### src/rtl/uart_buffered_tx.sv
`default_nettype none
// ============================================================================
// Module   : uart_buffered_tx
// Summary  : 8N1 UART transmitter fed by a power-of-2 FIFO with a valid/ready
//            write port. Define UART_BUFFERED_TX_PARITY_EN for 8E1 framing.
// Revision : 1.0
// ============================================================================
module uart_buffered_tx #(
    parameter int CLK_HZ       = 24_000_000,
    parameter int BIT_RATE     = 115200,
    parameter int PAYLOAD_BITS = 8,
    parameter int STOP_BITS    = 1,
    parameter int FIFO_DEPTH   = 16
) (
    input  logic                          clk,
    input  logic                          resetn,
    input  logic                          wr_valid,
    input  logic [PAYLOAD_BITS-1:0]       wr_data,
    output logic                          wr_ready,
    output logic                          uart_txd,
    output logic                          tx_busy,
    output logic                          tx_done,
    output logic [$clog2(FIFO_DEPTH):0]   fifo_count
);

    localparam int c_CYCLES_PER_BIT = CLK_HZ / BIT_RATE;
    localparam int c_BAUD_W         = $clog2(c_CYCLES_PER_BIT + 1);
    localparam int c_AW             = $clog2(FIFO_DEPTH);
    localparam int c_CNT_W          = c_AW + 1;
    localparam int c_BIT_MAX        = (PAYLOAD_BITS > STOP_BITS) ? PAYLOAD_BITS : STOP_BITS;
    localparam int c_BIT_W          = $clog2(c_BIT_MAX) + 1;

    localparam logic [c_BAUD_W-1:0] c_BAUD_LAST = c_BAUD_W'(c_CYCLES_PER_BIT - 1);
    localparam logic [c_BIT_W-1:0]  c_LAST_DATA = c_BIT_W'(PAYLOAD_BITS - 1);
    localparam logic [c_BIT_W-1:0]  c_LAST_STOP = c_BIT_W'(STOP_BITS - 1);

    typedef enum logic [2:0] {
        S_IDLE   = 3'd0,
        S_START  = 3'd1,
        S_DATA   = 3'd2,
`ifdef UART_BUFFERED_TX_PARITY_EN
        S_PARITY = 3'd3,
`endif
        S_STOP   = 3'd4
    } state_t;

    logic [PAYLOAD_BITS-1:0] r_mem [FIFO_DEPTH];
    logic [c_AW-1:0]         r_wr_ptr;
    logic [c_AW-1:0]         r_rd_ptr;
    logic [c_CNT_W-1:0]      r_count;

    state_t                  r_state;
    state_t                  w_state_next;
    logic [c_BAUD_W-1:0]     r_baud;
    logic [c_BIT_W-1:0]      r_bit;
    logic [PAYLOAD_BITS-1:0] r_shift;
    logic                    r_txd;
    logic                    r_busy;
`ifdef UART_BUFFERED_TX_PARITY_EN
    logic                    r_parity;
`endif

    logic                    w_push;
    logic                    w_pop;
    logic                    w_has_data;
    logic                    w_baud_last;
    logic                    w_txd_line;
    logic [PAYLOAD_BITS-1:0] w_head;

    // Readiness looks only at the registered count so it never depends on a same-cycle pop.
    assign wr_ready    = (r_count != c_CNT_W'(FIFO_DEPTH));
    assign w_push      = wr_valid && wr_ready;
    assign w_has_data  = (r_count != '0);
    assign w_baud_last = (r_baud == c_BAUD_LAST);
    assign w_head      = r_mem[r_rd_ptr];

    assign uart_txd    = r_txd;
    assign tx_busy     = r_busy;
    assign fifo_count  = r_count;

    always_ff @(posedge clk) begin
        if (w_push) begin
            r_mem[r_wr_ptr] <= wr_data;
        end
    end

    always_ff @(posedge clk or negedge resetn) begin
        if (!resetn) begin
            r_wr_ptr <= '0;
            r_rd_ptr <= '0;
            r_count  <= '0;
        end else begin
            if (w_push) begin
                r_wr_ptr <= r_wr_ptr + c_AW'(1);
            end
            if (w_pop) begin
                r_rd_ptr <= r_rd_ptr + c_AW'(1);
            end
            case ({w_push, w_pop})
                2'b10:   r_count <= r_count + c_CNT_W'(1);
                2'b01:   r_count <= r_count - c_CNT_W'(1);
                default: r_count <= r_count;
            endcase
        end
    end

    always_comb begin
        w_state_next = r_state;
        w_pop        = 1'b0;
        w_txd_line   = 1'b1;
        tx_done      = 1'b0;
        case (r_state)
            S_IDLE: begin
                if (w_has_data) begin
                    w_pop        = 1'b1;
                    w_state_next = S_START;
                end
            end
            S_START: begin
                w_txd_line = 1'b0;
                if (w_baud_last) begin
                    w_state_next = S_DATA;
                end
            end
            S_DATA: begin
                w_txd_line = r_shift[0];
                if (w_baud_last && (r_bit == c_LAST_DATA)) begin
`ifdef UART_BUFFERED_TX_PARITY_EN
                    w_state_next = S_PARITY;
`else
                    w_state_next = S_STOP;
`endif
                end
            end
`ifdef UART_BUFFERED_TX_PARITY_EN
            S_PARITY: begin
                w_txd_line = r_parity;
                if (w_baud_last) begin
                    w_state_next = S_STOP;
                end
            end
`endif
            S_STOP: begin
                if (w_baud_last && (r_bit == c_LAST_STOP)) begin
                    tx_done = 1'b1;
                    // Chain straight into the next start bit when more data is waiting.
                    if (w_has_data) begin
                        w_pop        = 1'b1;
                        w_state_next = S_START;
                    end else begin
                        w_state_next = S_IDLE;
                    end
                end
            end
            default: begin
                w_state_next = S_IDLE;
            end
        endcase
    end

    always_ff @(posedge clk or negedge resetn) begin
        if (!resetn) begin
            r_state <= S_IDLE;
            r_baud  <= '0;
            r_bit   <= '0;
            r_shift <= '0;
            r_txd   <= 1'b1;
            r_busy  <= 1'b0;
`ifdef UART_BUFFERED_TX_PARITY_EN
            r_parity <= 1'b0;
`endif
        end else begin
            r_state <= w_state_next;
            r_busy  <= (w_state_next != S_IDLE);
            // The line register trails the state by one cycle, giving a glitch-free output.
            r_txd   <= w_txd_line;

            if (w_state_next != r_state) begin
                r_baud <= '0;
                r_bit  <= '0;
            end else if (r_state != S_IDLE) begin
                if (w_baud_last) begin
                    r_baud <= '0;
                    r_bit  <= r_bit + c_BIT_W'(1);
                    if (r_state == S_DATA) begin
                        r_shift <= r_shift >> 1;
                    end
                end else begin
                    r_baud <= r_baud + c_BAUD_W'(1);
                end
            end

            if (w_pop) begin
                r_shift <= w_head;
`ifdef UART_BUFFERED_TX_PARITY_EN
                r_parity <= ^w_head;
`endif
            end
        end
    end

endmodule
`default_nettype wire

### config.mk
export PLATFORM = asap7
export DESIGN_NAME = uart_buffered_tx
export DESIGN_NICKNAME = d
export VERILOG_FILES = /design/src/rtl/uart_buffered_tx.sv
export SDC_FILE = /design/constraint.sdc
export NUM_CORES = 1
export LEC_CHECK = 0
export ABC_CLOCK_PERIOD_IN_PS = 375
export CORE_MARGIN = 3
export CORE_UTILIZATION = 30
export CORNER = BC
export CTS_BUF_LIST = BUFx4_ASAP7_75t_R BUFx8_ASAP7_75t_R BUFx16f_ASAP7_75t_R
export CTS_CLUSTER_DIAMETER = 40
export DETAILED_ROUTE_END_ITERATION = 16
export DONT_BUFFER_PORTS = 1
export HOLD_SLACK_MARGIN = 15.0
export PLACE_DENSITY = 0.51
export SETUP_SLACK_MARGIN = 40.0
export SLEW_MARGIN = 20
export SYNTH_ARGS = -nofsm -noshare
export SYNTH_HDL_FRONTEND = slang
export SYNTH_SLANG_ARGS = --single-unit
export TNS_END_PERCENT = 30
### constraint.sdc
# times in ps, capacitances in fF
create_clock -name clk -period 375 [get_ports clk]
set_input_delay 112.5 -clock clk [delete_from_list [all_inputs] [get_ports clk]]
set_output_delay 112.5 -clock clk [all_outputs]
set_load 1 [all_outputs]
### asap7_excerpts/config.mk
# Some lines of asap7/config.mk
# A value set with ?= is a default, which the design's own settings replace.
export DONT_USE_CELLS          = *x1p*_ASAP7* *xp*_ASAP7*
export DONT_USE_CELLS          += SDF* ICG*
export IO_PLACER_H             ?= M4
export IO_PLACER_V             ?= M5
export MIN_ROUTING_LAYER       ?= M2
export MIN_CLK_ROUTING_LAYER   ?= M4
export MAX_ROUTING_LAYER       ?= M7
### asap7_excerpts/tech.lef
# Some lines of asap7/lef/asap7_tech_1x_201209.lef
LAYER M2
  TYPE ROUTING ;
  DIRECTION HORIZONTAL ;
  WIDTH 0.018 ;
  PITCH 0.045 0.036 ;
END M2
LAYER M3
  TYPE ROUTING ;
  DIRECTION VERTICAL ;
  PITCH 0.036 ;
  WIDTH 0.018 ;
END M3
LAYER M4
  TYPE ROUTING ;
  DIRECTION HORIZONTAL ;
  PITCH 0.048 ;
  WIDTH 0.024 ;
END M4
LAYER M5
  TYPE ROUTING ;
  DIRECTION VERTICAL ;
  PITCH 0.048 ;
  WIDTH 0.024 ;
END M5
LAYER M6
  TYPE ROUTING ;
  DIRECTION HORIZONTAL ;
  PITCH 0.064 ;
  WIDTH 0.032 ;
END M6
LAYER M7
  TYPE ROUTING ;
  DIRECTION VERTICAL ;
  PITCH 0.064 ;
  WIDTH 0.032 ;
  TYPE ROUTING ;
  DIRECTION VERTICAL ;
END M7
# Some lines of asap7/lef/asap7sc7p5t_28_R_1x_220121a.lef
SITE asap7sc7p5t
  CLASS CORE ;
  SIZE 0.054 BY 0.270 ;
END asap7sc7p5t
### asap7_excerpts/setRC.tcl
# Some lines of asap7/setRC.tcl
# Resistance in kohm and capacitance in fF, per um of wire. Final timing uses extracted values instead.
set_layer_rc -layer M2 -resistance 4.62311E-02 -capacitance 1.84542E-01
set_layer_rc -layer M3 -resistance 3.63251E-02 -capacitance 1.53955E-01
set_layer_rc -layer M4 -resistance 2.03083E-02 -capacitance 1.89434E-01
set_layer_rc -layer M5 -resistance 1.93005E-02 -capacitance 1.71593E-01
set_layer_rc -layer M6 -resistance 1.18619E-02 -capacitance 1.76146E-01
set_layer_rc -layer M7 -resistance 1.25311E-02 -capacitance 1.47030E-01
set_wire_rc -signal -resistance 3.23151E-02 -capacitance 1.73323E-01
set_wire_rc -clock -resistance 5.13971E-02 -capacitance 1.44549E-01
### asap7_excerpts/cells.lib
/* An excerpt, not the whole library; the values are those that the flow read. It holds, for a
   selection of cell families, the type with the most total area after synthesis of run 1. It also
   covers part of the worst setup path after layout of run 1. Some of that path's arcs have their
   delay table, with only the index points near the path's slews and loads. Further tables are
   examples, with their first few index points only. All files have the units and conditions of the
   first. Other cells, attributes and tables are omitted. */
/* asap7/lib/NLDM/asap7sc7p5t_AO_RVT_FF_nldm_211120.lib.gz */
library (asap7sc7p5t_AO_RVT_FF_nldm_211120) {
  delay_model : table_lookup;
  capacitive_load_unit (1,ff);
  leakage_power_unit : "1pW";
  time_unit : "1ps";
  voltage_unit : "1V";
  nom_temperature : 0;
  nom_voltage : 0.77;
  operating_conditions (PVT_0P77V_0C) {
    process : 1;
    temperature : 0;
    voltage : 0.77;
  }
  power_lut_template (power_template_7x7_x1) {
    variable_1 : input_transition_time;
    variable_2 : total_output_net_capacitance;
  }
  cell (AO21x1_ASAP7_75t_R) {
    area : 0.08748;
    leakage_power () {
      value : 82.0151;
    }
    pin (Y) {
      direction : output;
      function : "(A1 * A2) + (B)";
      internal_power () {
        related_pin : "B";
        when : "(!A1 * !A2)";
        rise_power (power_template_7x7_x1) {
          index_1 ("5, 10, 20");
          index_2 ("0.72, 1.44");
          values ( \
            "0.124563, 0.130423", \
            "0.118582, 0.123404", \
            "0.11508, 0.119451" \
          );
        }
      }
    }
    pin (A1) {
      direction : input;
      capacitance : 0.620008;
    }
    pin (A2) {
      direction : input;
      capacitance : 0.634173;
    }
    pin (B) {
      direction : input;
      capacitance : 0.634463;
    }
  }
}
/* asap7/lib/NLDM/asap7sc7p5t_INVBUF_RVT_FF_nldm_220122.lib.gz */
library (asap7sc7p5t_INVBUF_RVT_FF_nldm_211120) {
  lu_table_template (delay_template_7x7_x1) {
    variable_1 : input_net_transition;
    variable_2 : total_output_net_capacitance;
  }
  cell (INVx1_ASAP7_75t_R) {
    area : 0.04374;
    pin (Y) {
      direction : output;
      function : "!A";
      timing () {
        related_pin : "A";
        timing_sense : negative_unate;
        timing_type : combinational;
        cell_rise (delay_template_7x7_x1) {
          index_1 ("10, 20");
          index_2 ("0.72, 1.44, 2.88");
          values ( \
            "6.61307, 8.77241, 12.5882", \
            "8.68634, 11.5546, 16.0743" \
          );
        }
      }
    }
    pin (A) {
      direction : input;
      capacitance : 0.683716;
    }
  }
}
/* asap7/lib/NLDM/asap7sc7p5t_OA_RVT_FF_nldm_211120.lib.gz */
library (asap7sc7p5t_OA_RVT_FF_nldm_211120) {
  cell (OA211x2_ASAP7_75t_R) {
    area : 0.11664;
    leakage_power () {
      value : 109.87;
    }
    pin (Y) {
      direction : output;
      function : "(A1 * B * C) + (A2 * B * C)";
    }
    pin (A1) {
      direction : input;
      capacitance : 0.541166;
    }
    pin (A2) {
      direction : input;
      capacitance : 0.570419;
    }
    pin (B) {
      direction : input;
      capacitance : 0.437017;
    }
    pin (C) {
      direction : input;
      capacitance : 0.447261;
    }
  }
}
/* asap7/lib/NLDM/asap7sc7p5t_SIMPLE_RVT_FF_nldm_211120.lib.gz */
library (asap7sc7p5t_SIMPLE_RVT_FF_nldm_250407) {
  lu_table_template (delay_template_7x7) {
    variable_1 : input_net_transition;
    variable_2 : total_output_net_capacitance;
  }
  cell (NAND2x1_ASAP7_75t_R) {
    area : 0.08748;
    cell_leakage_power : 73.0228;
    leakage_power () {
      value : 73.0228;
    }
    pin (Y) {
      direction : output;
      function : "(!A) + (!B)";
    }
    pin (A) {
      direction : input;
      capacitance : 1.07898;
    }
    pin (B) {
      direction : input;
      capacitance : 1.08055;
    }
  }
  cell (NOR2x1_ASAP7_75t_R) {
    area : 0.08748;
    cell_leakage_power : 45.8729;
    leakage_power () {
      value : 45.8729;
    }
    pin (Y) {
      direction : output;
      function : "(!A * !B)";
    }
    pin (A) {
      direction : input;
      capacitance : 1.08944;
    }
    pin (B) {
      direction : input;
      capacitance : 1.10419;
    }
  }
  cell (OR4x1_ASAP7_75t_R) {
    area : 0.10206;
    pin (Y) {
      direction : output;
      function : "(A) + (B) + (C) + (D)";
      timing () {
        related_pin : "B";
        timing_sense : positive_unate;
        timing_type : combinational;
        cell_fall (delay_template_7x7) {
          index_1 ("10, 20, 40");
          index_2 ("0.72, 1.44, 2.88");
          values ( \
            "24.6858, 27.5613, 32.2623", \
            "26.8262, 29.6945, 34.3977", \
            "30.6761, 33.656, 38.4304" \
          );
        }
      }
    }
    pin (A) {
      direction : input;
      capacitance : 0.65693;
    }
    pin (B) {
      direction : input;
      capacitance : 0.613645;
    }
    pin (C) {
      direction : input;
      capacitance : 0.612334;
    }
    pin (D) {
      direction : input;
      capacitance : 0.630443;
    }
  }
  cell (OR5x2_ASAP7_75t_R) {
    area : 0.13122;
    pin (Y) {
      direction : output;
      function : "(A) + (B) + (C) + (D) + (E)";
      timing () {
        related_pin : "B";
        timing_sense : positive_unate;
        timing_type : combinational;
        cell_fall (delay_template_7x7) {
          index_1 ("10, 20");
          index_2 ("1.44, 2.88");
          values ( \
            "35.8389, 39.4193", \
            "37.9068, 41.4864" \
          );
        }
      }
    }
    pin (A) {
      direction : input;
      capacitance : 0.567263;
    }
    pin (B) {
      direction : input;
      capacitance : 0.522543;
    }
    pin (C) {
      direction : input;
      capacitance : 0.520554;
    }
    pin (D) {
      direction : input;
      capacitance : 0.52043;
    }
    pin (E) {
      direction : input;
      capacitance : 0.562403;
    }
  }
}
/* asap7/lib/NLDM/asap7sc7p5t_SEQ_RVT_FF_nldm_220123.lib */
library (asap7sc7p5t_SEQ_RVT_FF_nldm_220123) {
  lu_table_template (delay_template_7x7) {
    variable_1 : input_net_transition;
    variable_2 : total_output_net_capacitance;
  }
  power_lut_template (passive_power_template_7x1) {
    variable_1 : input_transition_time;
  }
  cell (DFFASRHQNx1_ASAP7_75t_R) {
    area : 0.37908;
    pin (QN) {
      direction : output;
      function : "IQN";
      timing () {
        related_pin : "CLK";
        timing_sense : non_unate;
        timing_type : rising_edge;
        cell_fall (delay_template_7x7) {
          index_1 ("10, 20, 40");
          index_2 ("1.44, 2.88, 5.76");
          values ( \
            "41.9779, 48.2945, 57.9249", \
            "44.7739, 51.0991, 60.73", \
            "48.9207, 55.2367, 64.8754" \
          );
        }
      }
    }
    pin (CLK) {
      direction : input;
      capacitance : 0.503152;
    }
    pin (D) {
      direction : input;
      capacitance : 0.623429;
    }
    pin (RESETN) {
      direction : input;
      capacitance : 0.802909;
    }
    pin (SETN) {
      direction : input;
      capacitance : 1.16446;
    }
    ff (IQN,IQNN) {
      clear : "!SETN";
      clocked_on : "CLK";
      next_state : "!D";
      preset : "!RESETN";
    }
  }
  cell (DFFHQNx1_ASAP7_75t_R) {
    area : 0.2916;
    leakage_power () {
      value : 150.698;
    }
    pin (QN) {
      direction : output;
      function : "IQN";
    }
    pin (CLK) {
      direction : input;
      capacitance : 0.52201;
      internal_power () {
        when : "(!D * !QN)";
        fall_power (passive_power_template_7x1) {
          index_1 ("5, 10, 20");
          values ( \
            "0.729938, 0.724046, 0.718802" \
          );
        }
      }
    }
    pin (D) {
      direction : input;
      capacitance : 0.62135;
    }
    ff (IQN,IQNN) {
      clocked_on : "CLK";
      next_state : "!D";
    }
  }
}
# [Cells and area after synthesis of run 1, for the excerpt's cell types]
[synth_cells_by_type] cell_type="DFFHQNx1" n=128 area_um2=37.325
[synth_cells_by_type] cell_type="DFFASRHQNx1" n=38 area_um2=14.405
[synth_cells_by_type] cell_type="AO21x1" n=126 area_um2=11.022
[synth_cells_by_type] cell_type="NAND2x1" n=100 area_um2=8.748
[synth_cells_by_type] cell_type="OA211x2" n=73 area_um2=8.515
[synth_cells_by_type] cell_type="NOR2x1" n=75 area_um2=6.561
[synth_cells_by_type] cell_type="INVx1" n=98 area_um2=4.287
[synth_cells_by_type] cell_type="OR4x1" n=6 area_um2=0.612
[synth_cells_by_type] cell_type="other types (26)" n=272 area_um2=26.331
[synth_cells_by_type] cell_type="all cells" n=916 area_um2=117.806

# [Cell delays on the worst setup path of the routed design of run 1]
# With extracted wires. A load is pins plus wire; the timer also models wire resistance, so a delay can differ from the table's value at that load.
[layout_launch] kind="reg2out" launch_clk_at_ps=81.7
[layout_arcs] cell_type="DFFASRHQNx1" arc="CLK -> QN" edge_in_out="rise -> fall" wire_delay_in_ps=0.0 input_transition_ps=11.2 output_load_fF=2.25 cell_delay_ps=45.8 out_arrival_ps=127.5
[layout_arcs] cell_type="OR4x1" arc="B -> Y" edge_in_out="fall -> fall" wire_delay_in_ps=0.2 input_transition_ps=24.0 output_load_fF=1.39 cell_delay_ps=30.3 out_arrival_ps=157.9
[layout_arcs] cell_type="OR5x2" arc="B -> Y" edge_in_out="fall -> fall" wire_delay_in_ps=0.1 input_transition_ps=13.6 output_load_fF=1.62 cell_delay_ps=37.0 out_arrival_ps=195.0
[layout_arcs] cell_type="OR4x1" arc="B -> Y" edge_in_out="fall -> fall" wire_delay_in_ps=0.2 input_transition_ps=14.1 output_load_fF=0.84 cell_delay_ps=26.0 out_arrival_ps=221.2
[layout_arcs] cell_type="INVx1" arc="A -> Y" edge_in_out="fall -> rise" wire_delay_in_ps=0.1 input_transition_ps=11.2 output_load_fF=1.39 cell_delay_ps=8.8 out_arrival_ps=230.1
[layout_path_end] t_arrival_ps=230.3 required_time_ps=262.5 setup_slack_ps=32.2

==> results of run 1 <==
metal layers:
metal / vias to the layer above / track usage / wire length, µm
M1: 3027 / - / -
M2: 4386 / 0.114 / 1190
M4: 40 / 0.0137 / 157
M3: 269 / 0.0848 / 1170
M6: 0 / 0 / 0
M5: 2 / 0.0104 / 34
M7: - / 0 / 0
metrics by stage:
stage	setup WS, ps	power (mW)	instance area (µm²)
after CTS	25.0	3.19	127
after global routing	22.8	3.28	127
after global placement	75.6	2.35	119
final	32.2	3.18	127
after detailed placement	73.3	2.35	119
after floorplan	94.7	2.28	119
power groups by stage:
stage | clock, mW | sequential (mW) | combinational [mW]
4_1_cts | 0.853 | 1.37 | 0.972
3_3_place_gp | 0 | 1.39 | 0.958
2_1_floorplan | 0 | 1.36 | 0.919
6_report | 0.846 | 1.36 | 0.970
3_5_place_dp | 0 | 1.39 | 0.964
5_1_grt | 0.876 | 1.38 | 1.02
how the worst max path moves through the flow:
stage / start / endpoint / slack [ps] / cells past startpoint
5_1_grt: r_baud[0] / tx_done / 23 / 4
2_1_floorplan: wr_valid / fifo_count[2] / 95 / 9
6_report: r_baud[0] / tx_done / 32 / 4
3_5_place_dp: r_baud[1] / fifo_count[2] / 73 / 9
4_1_cts: r_baud[0] / tx_done / 25 / 4
3_3_place_gp: r_baud[1] / fifo_count[2] / 76 / 9
flip-flops by register name (all words and copies together) (netlist names), 3 cells and up:
signal / count
fifo_count: 5
r_bit: 4
r_shift: 8
r_state: 3
r_rd_ptr: 4
r_mem: 128
r_wr_ptr: 4
r_baud: 8
final cells by class:
type                       instances  area (µm²)
clock inverter                     8       0.685
multi-input combinational        586        56.7
fill                            1748         257
tie                               38        1.66
sequential                       166        51.7
timing repair buffer              15        1.34
inverter                          98        4.29
clock buffer                      24        6.68
tap                              144        4.20
synth_stat cells:
cell type	number	area share
OAI21x1	4	0.0040
AO21x1	126	0.094
OA211x2	73	0.072
NAND3x1	1	0.0014
TIEHIx1	1	0.00037
OR4x2	1	0.00099
XNOR2x2	15	0.020
NAND2x1	100	0.074
AND5x2	1	0.0025
OR3x1	43	0.032
AO32x1	2	0.0020
OA21x2	54	0.047
XNOR2x1	1	0.0015
AO22x1	1	0.0011
AND3x1	45	0.033
OR5x1	2	0.0020
XOR2x2	3	0.0041
NAND2x2	1	0.0012
NOR2x1	75	0.056
OR2x2	8	0.0059
DFFASRHQNx1	38	0.12
DFFHQNx1	128	0.32
AND2x2	16	0.012
BUFx2	60	0.037
NOR3x1	1	0.0014
BUFx3	2	0.0015
AND4x1	2	0.0017
INVx1	98	0.036
OR4x1	6	0.0052
AND5x1	1	0.00099
AOI21x1	3	0.0030
BUFx12f	1	0.0022
BUFx6f	2	0.0025
FAx1	1	0.0017
worst max-delay path: stages (launching register included):
cell         delay (ps)
DFFASRHQNx1          46
OR4x1                30
OR5x2                37
OR4x1                26
INVx1                 9
logic make-up (layout without fill, tap and decap cells):
group           count (synthesis)  after routing  share of synthesized area
compound gates                263            263                      0.223
xor+xnor                       19             19                     0.0260
fa+ha+maj                       1              1                    0.00173
buf+inv                       163            145                     0.0797
flops                         166            166                      0.439
other cells                     1             38                   0.000371
simple gates                  303            303                      0.230
repair_timing:
item,4_1_cts,5_1_grt
hold buffers,2,0
cloned,0,0
setup buffers,3,2
hold endpoints to repair,37,0
endpoints found under the setup margin,1,1
pin swaps,1,2
resized for setup,1,0
==> flow_summary.toml, run 1 <==
[critical_path]
endpoint_kind = "output port"
reg2reg_depth = 11
crit_path_max_fanout = 3
path_class = "reg -> out"
r2r_end = "fifo_count[2]"
cp.required_ps = 263
r2r_slack_ps = 65
worstReg2RegStart = "r_baud[0]"
critPathArrivalTime_ps = 230
startpoint_type = "flop"

[power_and_ir_drop]
clock_power_share = 0.266
p_sw_mw = 0.927
p_seq_frac = 0.429
p_int_mw = 2.25
swShare = 0.292
pwr-share-comb = 0.305
p_leak_nw = 77.1
irDropWorstVdd_mv = 5.59
cellPowerDensity_mw_per_mm2 = 25000

[clocking]
cts_tree = "done"
clockBufferDepth = 2
clk_pin_slew_ps = 11
cts_buffers = 17
cts_root_buf = "BUFx4"
htreeDepth = 4
worstSkewPairLatency_ps = 84
cts.sinks = 166

[synthesis]
ys_warn_count = 1
synth_cells = 916
yosysSeqAreaShare = 0.439
synth_area_um2 = 118
synth.avg_cell_area_um2 = 0.129
synth_cell_types = 34
ys_seq_elements = 166

[floorplanning]
die_w_um = 25.8
die-area_um2 = 666
placementRows = 72
die_h_um = 25.8
core_um2 = 384
ios = 20
start_util = 0.307

[sta]
fin_crit_sh = 0.914
hold_viol = 0
max_slew_margin = 0.543
period_needed_ps = 343
setup_viol_count_final = 0
maxSlewViolCount = 0
skew_ps = 9.37
timing.fmax_mhz = 2920
whs_ps = 22.0
worstMarginPinSlew_ps = 146
tns_ps = 0
rsz0062_at_grt = "true"

[drt]
routed_via_density = 7.16
via_count = 7724
drt_iter0_markers = 123
avgRoutedWirePerCell_um = 2.37
drc_errors = 0
drt_wl_total_um = 2550
ant_nets = 0
firstDrtPassIters = 4

[grt]
overflow = 0
grt_pass1_wl_um = 3840
grtUsageTotal = 0.0457
grt_max_degree = 50
first_global_vias = 6637

[final_layout]
final_cell_mix = "128 x DFFHQNx1, 126 x AO21x1, 100 x NAND2x1"
final_layout_size_suffix_gt1_frac = 0.235
n_antenna_cell = 0
stdcell_count = 1079
area_growth_pct = 8.01
final_common_cell = "DFFHQNx1"
utilization = 0.331
layout.nets = 934

[placement]
port_buffers = 0
place_congestion = 0.520
placedCellCount = 1040
dp_hpwl_um = 1550

[run_status]
status = "finished, final reports clean"

[run]
drv_cap = 0

[hold_path]
hold_path.class = "in -> async"
(Power assumes the default switching activity.)
==> run 2, diff against run 1 <==
--- a/config.mk
+++ b/config.mk
@@ -15,3 +15,2 @@
 export DONT_BUFFER_PORTS = 1
-export HOLD_SLACK_MARGIN = 15.0
 export PLACE_DENSITY = 0.51
--- a/constraint.sdc
+++ b/constraint.sdc
@@ -4,2 +4,2 @@
 set_output_delay 112.5 -clock clk [all_outputs]
-set_load 1 [all_outputs]
+set_load 10 [all_outputs]
==> run 2 against run 1 <==
Compared with the run above: utilization down 0.080 points; clock skew down 2.0 ps; via count down 1.7%; maximum frequency down 3.2%; final cell count down 0.28%; power down 0.85%; non-clock buffer count down 3; final area down 0.24%; register-to-register slack better by 11 ps; clock power down 6.6%; first-iteration DRC count up 28%; wire length down 2.2%; critical path type unchanged.
==> flow_summary.toml, run 2 (synthesis gave the netlist of run 1 again) <==
[sta]
tns_ps = 0
setup_viol_count_final = 0
period_needed_ps = 354
maxSlewViolCount = 0
fin_crit_sh = 0.944
skew_ps = 7.32
worstMarginPinSlew_ps = 145
rsz0062_at_grt = "true"
max_slew_margin = 0.548
timing.fmax_mhz = 2820
hold_viol = 0

[critical_path]
path_class = "reg -> out"
reg2reg_depth = 10
critPathArrivalTime_ps = 242
cp.required_ps = 263
endpoint_kind = "output port"
r2r_slack_ps = 76
crit_path_max_fanout = 2
startpoint_type = "flop"

[drt]
drt_iter0_markers = 158
firstDrtPassIters = 4
routed_via_density = 7.06
wl_m4_um = 127
ant_nets = 0
avgRoutedWirePerCell_um = 2.32
drc_errors = 0
drt_wl_total_um = 2500
top_layer_used = "M5"
dr_wl_m3_um = 1150
wl_m2_um = 1200
via_count = 7595

[final_layout]
layout.nets = 931
design_area_um2 = 127
area_growth_pct = 7.75
final_layout_size_suffix_gt1_frac = 0.234
largest_reg_flops = 128
top_regs = "r_mem (128), r_baud (8), r_shift (8)"
fill_cells = 1795
n_antenna_cell = 0
final_common_cell = "DFFHQNx1"
final_cell_mix = "128 x DFFHQNx1, 126 x AO21x1, 100 x NAND2x1"
regMostFlops = "r_mem"
utilization = 0.330

[clocking]
cts_root_buf = "BUFx4"
clockBufferDepth = 2
cts_tree = "done"
clk_pin_slew_ps = 13
cts_buffers = 17
worstSkewPairLatency_ps = 82
cts.sinks = 166
htreeDepth = 4
hold_buffers = 0

[placement]
port_buffers = 0
placed_area_um2 = 119
dp_hpwl_um = 1530
place_congestion = 0.532

[power_and_ir_drop]
p_total_mw = 3.15
swShare = 0.306
p_leak_nw = 76.3
clock_power_share = 0.250
p_seq_frac = 0.432
p_int_mw = 2.19
cellPowerDensity_mw_per_mm2 = 24800
pwr-share-comb = 0.317
irDropWorstVdd_mv = 5.51
p_sw_mw = 0.966

[floorplanning]
die_w_um = 25.8
core_um2 = 384
placementRows = 72
start_util = 0.307
ios = 20
die_h_um = 25.8
die-area_um2 = 666

[run_status]
status = "finished, final reports clean"

[hold_path]
hold_path.class = "in -> async"

[grt]
first_global_vias = 6702
grtUsageTotal = 0.0447
grt_max_degree = 63
grt_pass1_wl_um = 3790
overflow = 0

[run]
drv_cap = 0
-- run 2: path summary, 6_finish.rpt --
path / start / to
max: r_baud[3] / tx_done
min: resetn / r_state[0]
max reg2reg: r_baud[3] / fifo_count[2]
min reg2reg: r_mem[1][6] / r_mem[1][6]
max in group asynchronous: resetn / uart_txd
min in group clk: wr_data[5] / r_mem[1][5]
-- run 2: per-layer routing --
layer  track usage  up-vias
M7               0        -
M6               0        0
M5         0.00863        0
M4          0.0132       28
M3          0.0835      235
M2           0.112     4311
M1               -     3021
-- run 2: what timing repair did --
action                     4_1_cts  5_1_grt
gates resized for setup          3        0
setup buffers                    4        0
gates cloned                     0        0
pin swaps                        1        3
setup endpoints to repair        2        2
-- run 2: layout make-up --
| cell class | count | area [µm²] | share of cell area |
|---|---|---|---|
| Inverter | 98 | 4.32 | 0.0340 |
| Sequential cell | 166 | 51.7 | 0.408 |
| Tie cell | 38 | 1.66 | 0.0131 |
| Clock inverter | 12 | 1.57 | 0.0124 |
| Clock buffer | 20 | 5.69 | 0.0448 |
| Multi-Input combinational cell | 586 | 56.7 | 0.446 |
| Timing Repair Buffer | 12 | 1.11 | 0.00873 |
| Tap cell | 144 | 4.20 | 0.0331 |
-- run 2: critical path, cell delays in order, from the launching register on --
cell	delay, ps
DFFASRHQNx1	42
OR4x1	31
OR5x2	38
OR4x1	32
INVx3	16
-- run 2: power by group through the flow --
stage          registers [mW]  logic (mW)  clock network [mW]
2_1_floorplan            1.36       0.957                   0
3_3_place_gp             1.39       0.994                   0
3_5_place_dp             1.39       0.998                   0
4_1_cts                  1.37        1.00               0.800
5_1_grt                  1.38        1.05               0.822
6_report                 1.36        1.00               0.790
-- run 2: per-stage QoR --
| stage | setup WS (ps) | hold slack (ps) | std cells |
|---|---|---|---|
| floorplan | 80.6 | 34.1 | 953 |
| global placement | 65.9 | 34.9 | 1040 |
| detailed placement | 64.2 | 35.0 | 1040 |
| CTS | 16.0 | 12.4 | 1076 |
| global route | 13.0 | 10.5 | 1076 |
| finish | 20.9 | 15.2 | 1076 |
==> run 3, diff against run 2 <==
CORE_UTILIZATION = 50   (was 30)
PLACE_DENSITY = 0.73   (was 0.51)
SKIP_CTS_REPAIR_TIMING = 1   (was default)
==> run 3 against run 2 <==
Compared with the run above: worst setup slack got worse by 4.0 ps; critical path type unchanged; clock skew increased by 1.7 ps; worst hold slack improved by 1.2 ps; power increased by 2.7%; via count increased by 1.4%; largest power group unchanged; highest routed layer unchanged; combinational power about the same; wire length decreased by 12%; critical path depth unchanged; final area increased by 0.88%.
==> flow_summary.toml, run 3 (synthesis gave the netlist of run 1 again) <==
[final_layout]
largest_reg_flops = 128
top_regs = "r_mem (128), r_baud (8), r_shift (8)"
final_cell_mix = "128 x DFFHQNx1, 126 x AO21x1, 100 x NAND2x1"
final_layout_size_suffix_gt1_frac = 0.236
n_antenna_cell = 0
fill_cells = 1178
stdcell_count = 1044
design_area_um2 = 128
layout.nets = 933
final_common_cell = "DFFHQNx1"
area_growth_pct = 8.70
utilization = 0.564
regMostFlops = "r_mem"

[drt]
ant_nets = 0
drt_wl_total_um = 2210
drc_errors = 0
avgRoutedWirePerCell_um = 2.11
via_count = 7703
drt_iter0_markers = 164
routed_via_density = 7.38
firstDrtPassIters = 6

[floorplanning]
ios = 20
die_w_um = 21.3
die_h_um = 21.3
die-area_um2 = 456
start_util = 0.519
placementRows = 55
core_um2 = 227

[sta]
finalWorstSetupSlack_ps = 16.9
maxSlewViolCount = 0
skew_ps = 8.98
tns_ps = 0
worstMarginPinSlew_ps = 149
fin_crit_sh = 0.955
hold_viol = 0
timing.fmax_mhz = 2790
period_needed_ps = 358
rsz0062_at_grt = "true"
whs_ps = 16.4
max_slew_margin = 0.535
setup_viol_count_final = 0

[placement]
place_congestion = 0.545
placed_area_um2 = 119
port_buffers = 0
dp_hpwl_um = 1420
pre_cts_ws_ps = 66.6
placedCellCount = 1009

[grt]
grt_max_degree = 39
overflow = 0
grtUsageTotal = 0.0583
first_global_vias = 6706
grt_pass1_wl_um = 3480

[power_and_ir_drop]
irDropWorstVdd_mv = 6.76
cellPowerDensity_mw_per_mm2 = 25300
p_leak_nw = 77.7
p_total_mw = 3.24

[clocking]
clk_pin_slew_ps = 13
htreeDepth = 4
clockBufferDepth = 2
cts.sinks = 166
cts_root_buf = "BUFx4"
worstSkewPairLatency_ps = 83
cts_buffers = 17
cts_tree = "done"

[critical_path]
critPathMaxStageDelay_ps = 48
crit_top_cell = "OR4x1"
startpoint_type = "flop"
endpoint_kind = "output port"
cpMaxStageDelayCell = "DFFASRHQNx1"
cp.required_ps = 263
path_class = "reg -> out"
crit_path_max_fanout = 3
critPathArrivalTime_ps = 246
crit_chain = "OR4x1 > OR5x2 > OR4x1 > INVx3"

[hold_path]
hold_path.class = "in -> async"

[run_status]
status = "finished, final reports clean"

[run]
drv_cap = 0
run 3: changes by cell type in the layout (fill, tap and decap cells not counted):
cell / before / now
CKINVDCx10: 0 / 3
BUFx16f: 16 / 18
BUFx6f: 1 / 3
INVx3: 3 / 1
INVx5: 4 / 2
BUFx4: 2 / 1
BUFx8: 2 / 1
CKINVDCx6p67: 0 / 1
CKINVDCx9p33: 0 / 1
INVx2: 1 / 0
INVx4: 1 / 0
INVx8: 0 / 1
run 3: power breakdown:
part / switching, mW / total, mW / internal (mW)
clock network: 0.358 / 0.872 / 0.514
registers: 0.201 / 1.37 / 1.17
logic: 0.448 / 0.998 / 0.550
total: 1.01 / 3.24 / 2.23
run 3: cell type report:
cell class / instances / area [µm²] / share of cell area
multi-input combinational: 586 / 56.7 / 0.442
sequential: 166 / 51.7 / 0.404
clock buffer: 20 / 6.05 / 0.0473
inverter: 98 / 4.32 / 0.0337
tap: 110 / 3.21 / 0.0250
clock inverter: 12 / 3.03 / 0.0237
tie: 38 / 1.66 / 0.0130
timing repair buffer: 14 / 1.40 / 0.0109
run 3: worst paths after layout:
path / startpoint / end / slack (ps) / cells after the start
setup / recovery: r_baud[1] / tx_done / 17 / 4
hold / removal: resetn / r_baud[7] / 16 / 0
setup reg to reg: r_baud[1] / fifo_count[2] / 73 / 10
hold reg to reg: r_mem[1][6] / r_mem[1][6] / 36 / 1
max in group asynchronous: resetn / uart_txd / 326 / 0
min in group clk: wr_data[4] / r_mem[8][4] / 33 / 1
run 3: worst max-delay path, delay by kind of cell, from the launching register on:
kind	cells	cell delay, ps
buf+inv	1	16
flops	1	48
simple gates	3	100
run 3: layer usage:
layer,GRT usage,vias up,routed length [µm]
M1,-,3024,-
M2,0.143,4266,930
M3,0.110,381,1040
M4,0.0185,32,210
M5,0.0113,0,26
M6,0,0,0
M7,0,-,0
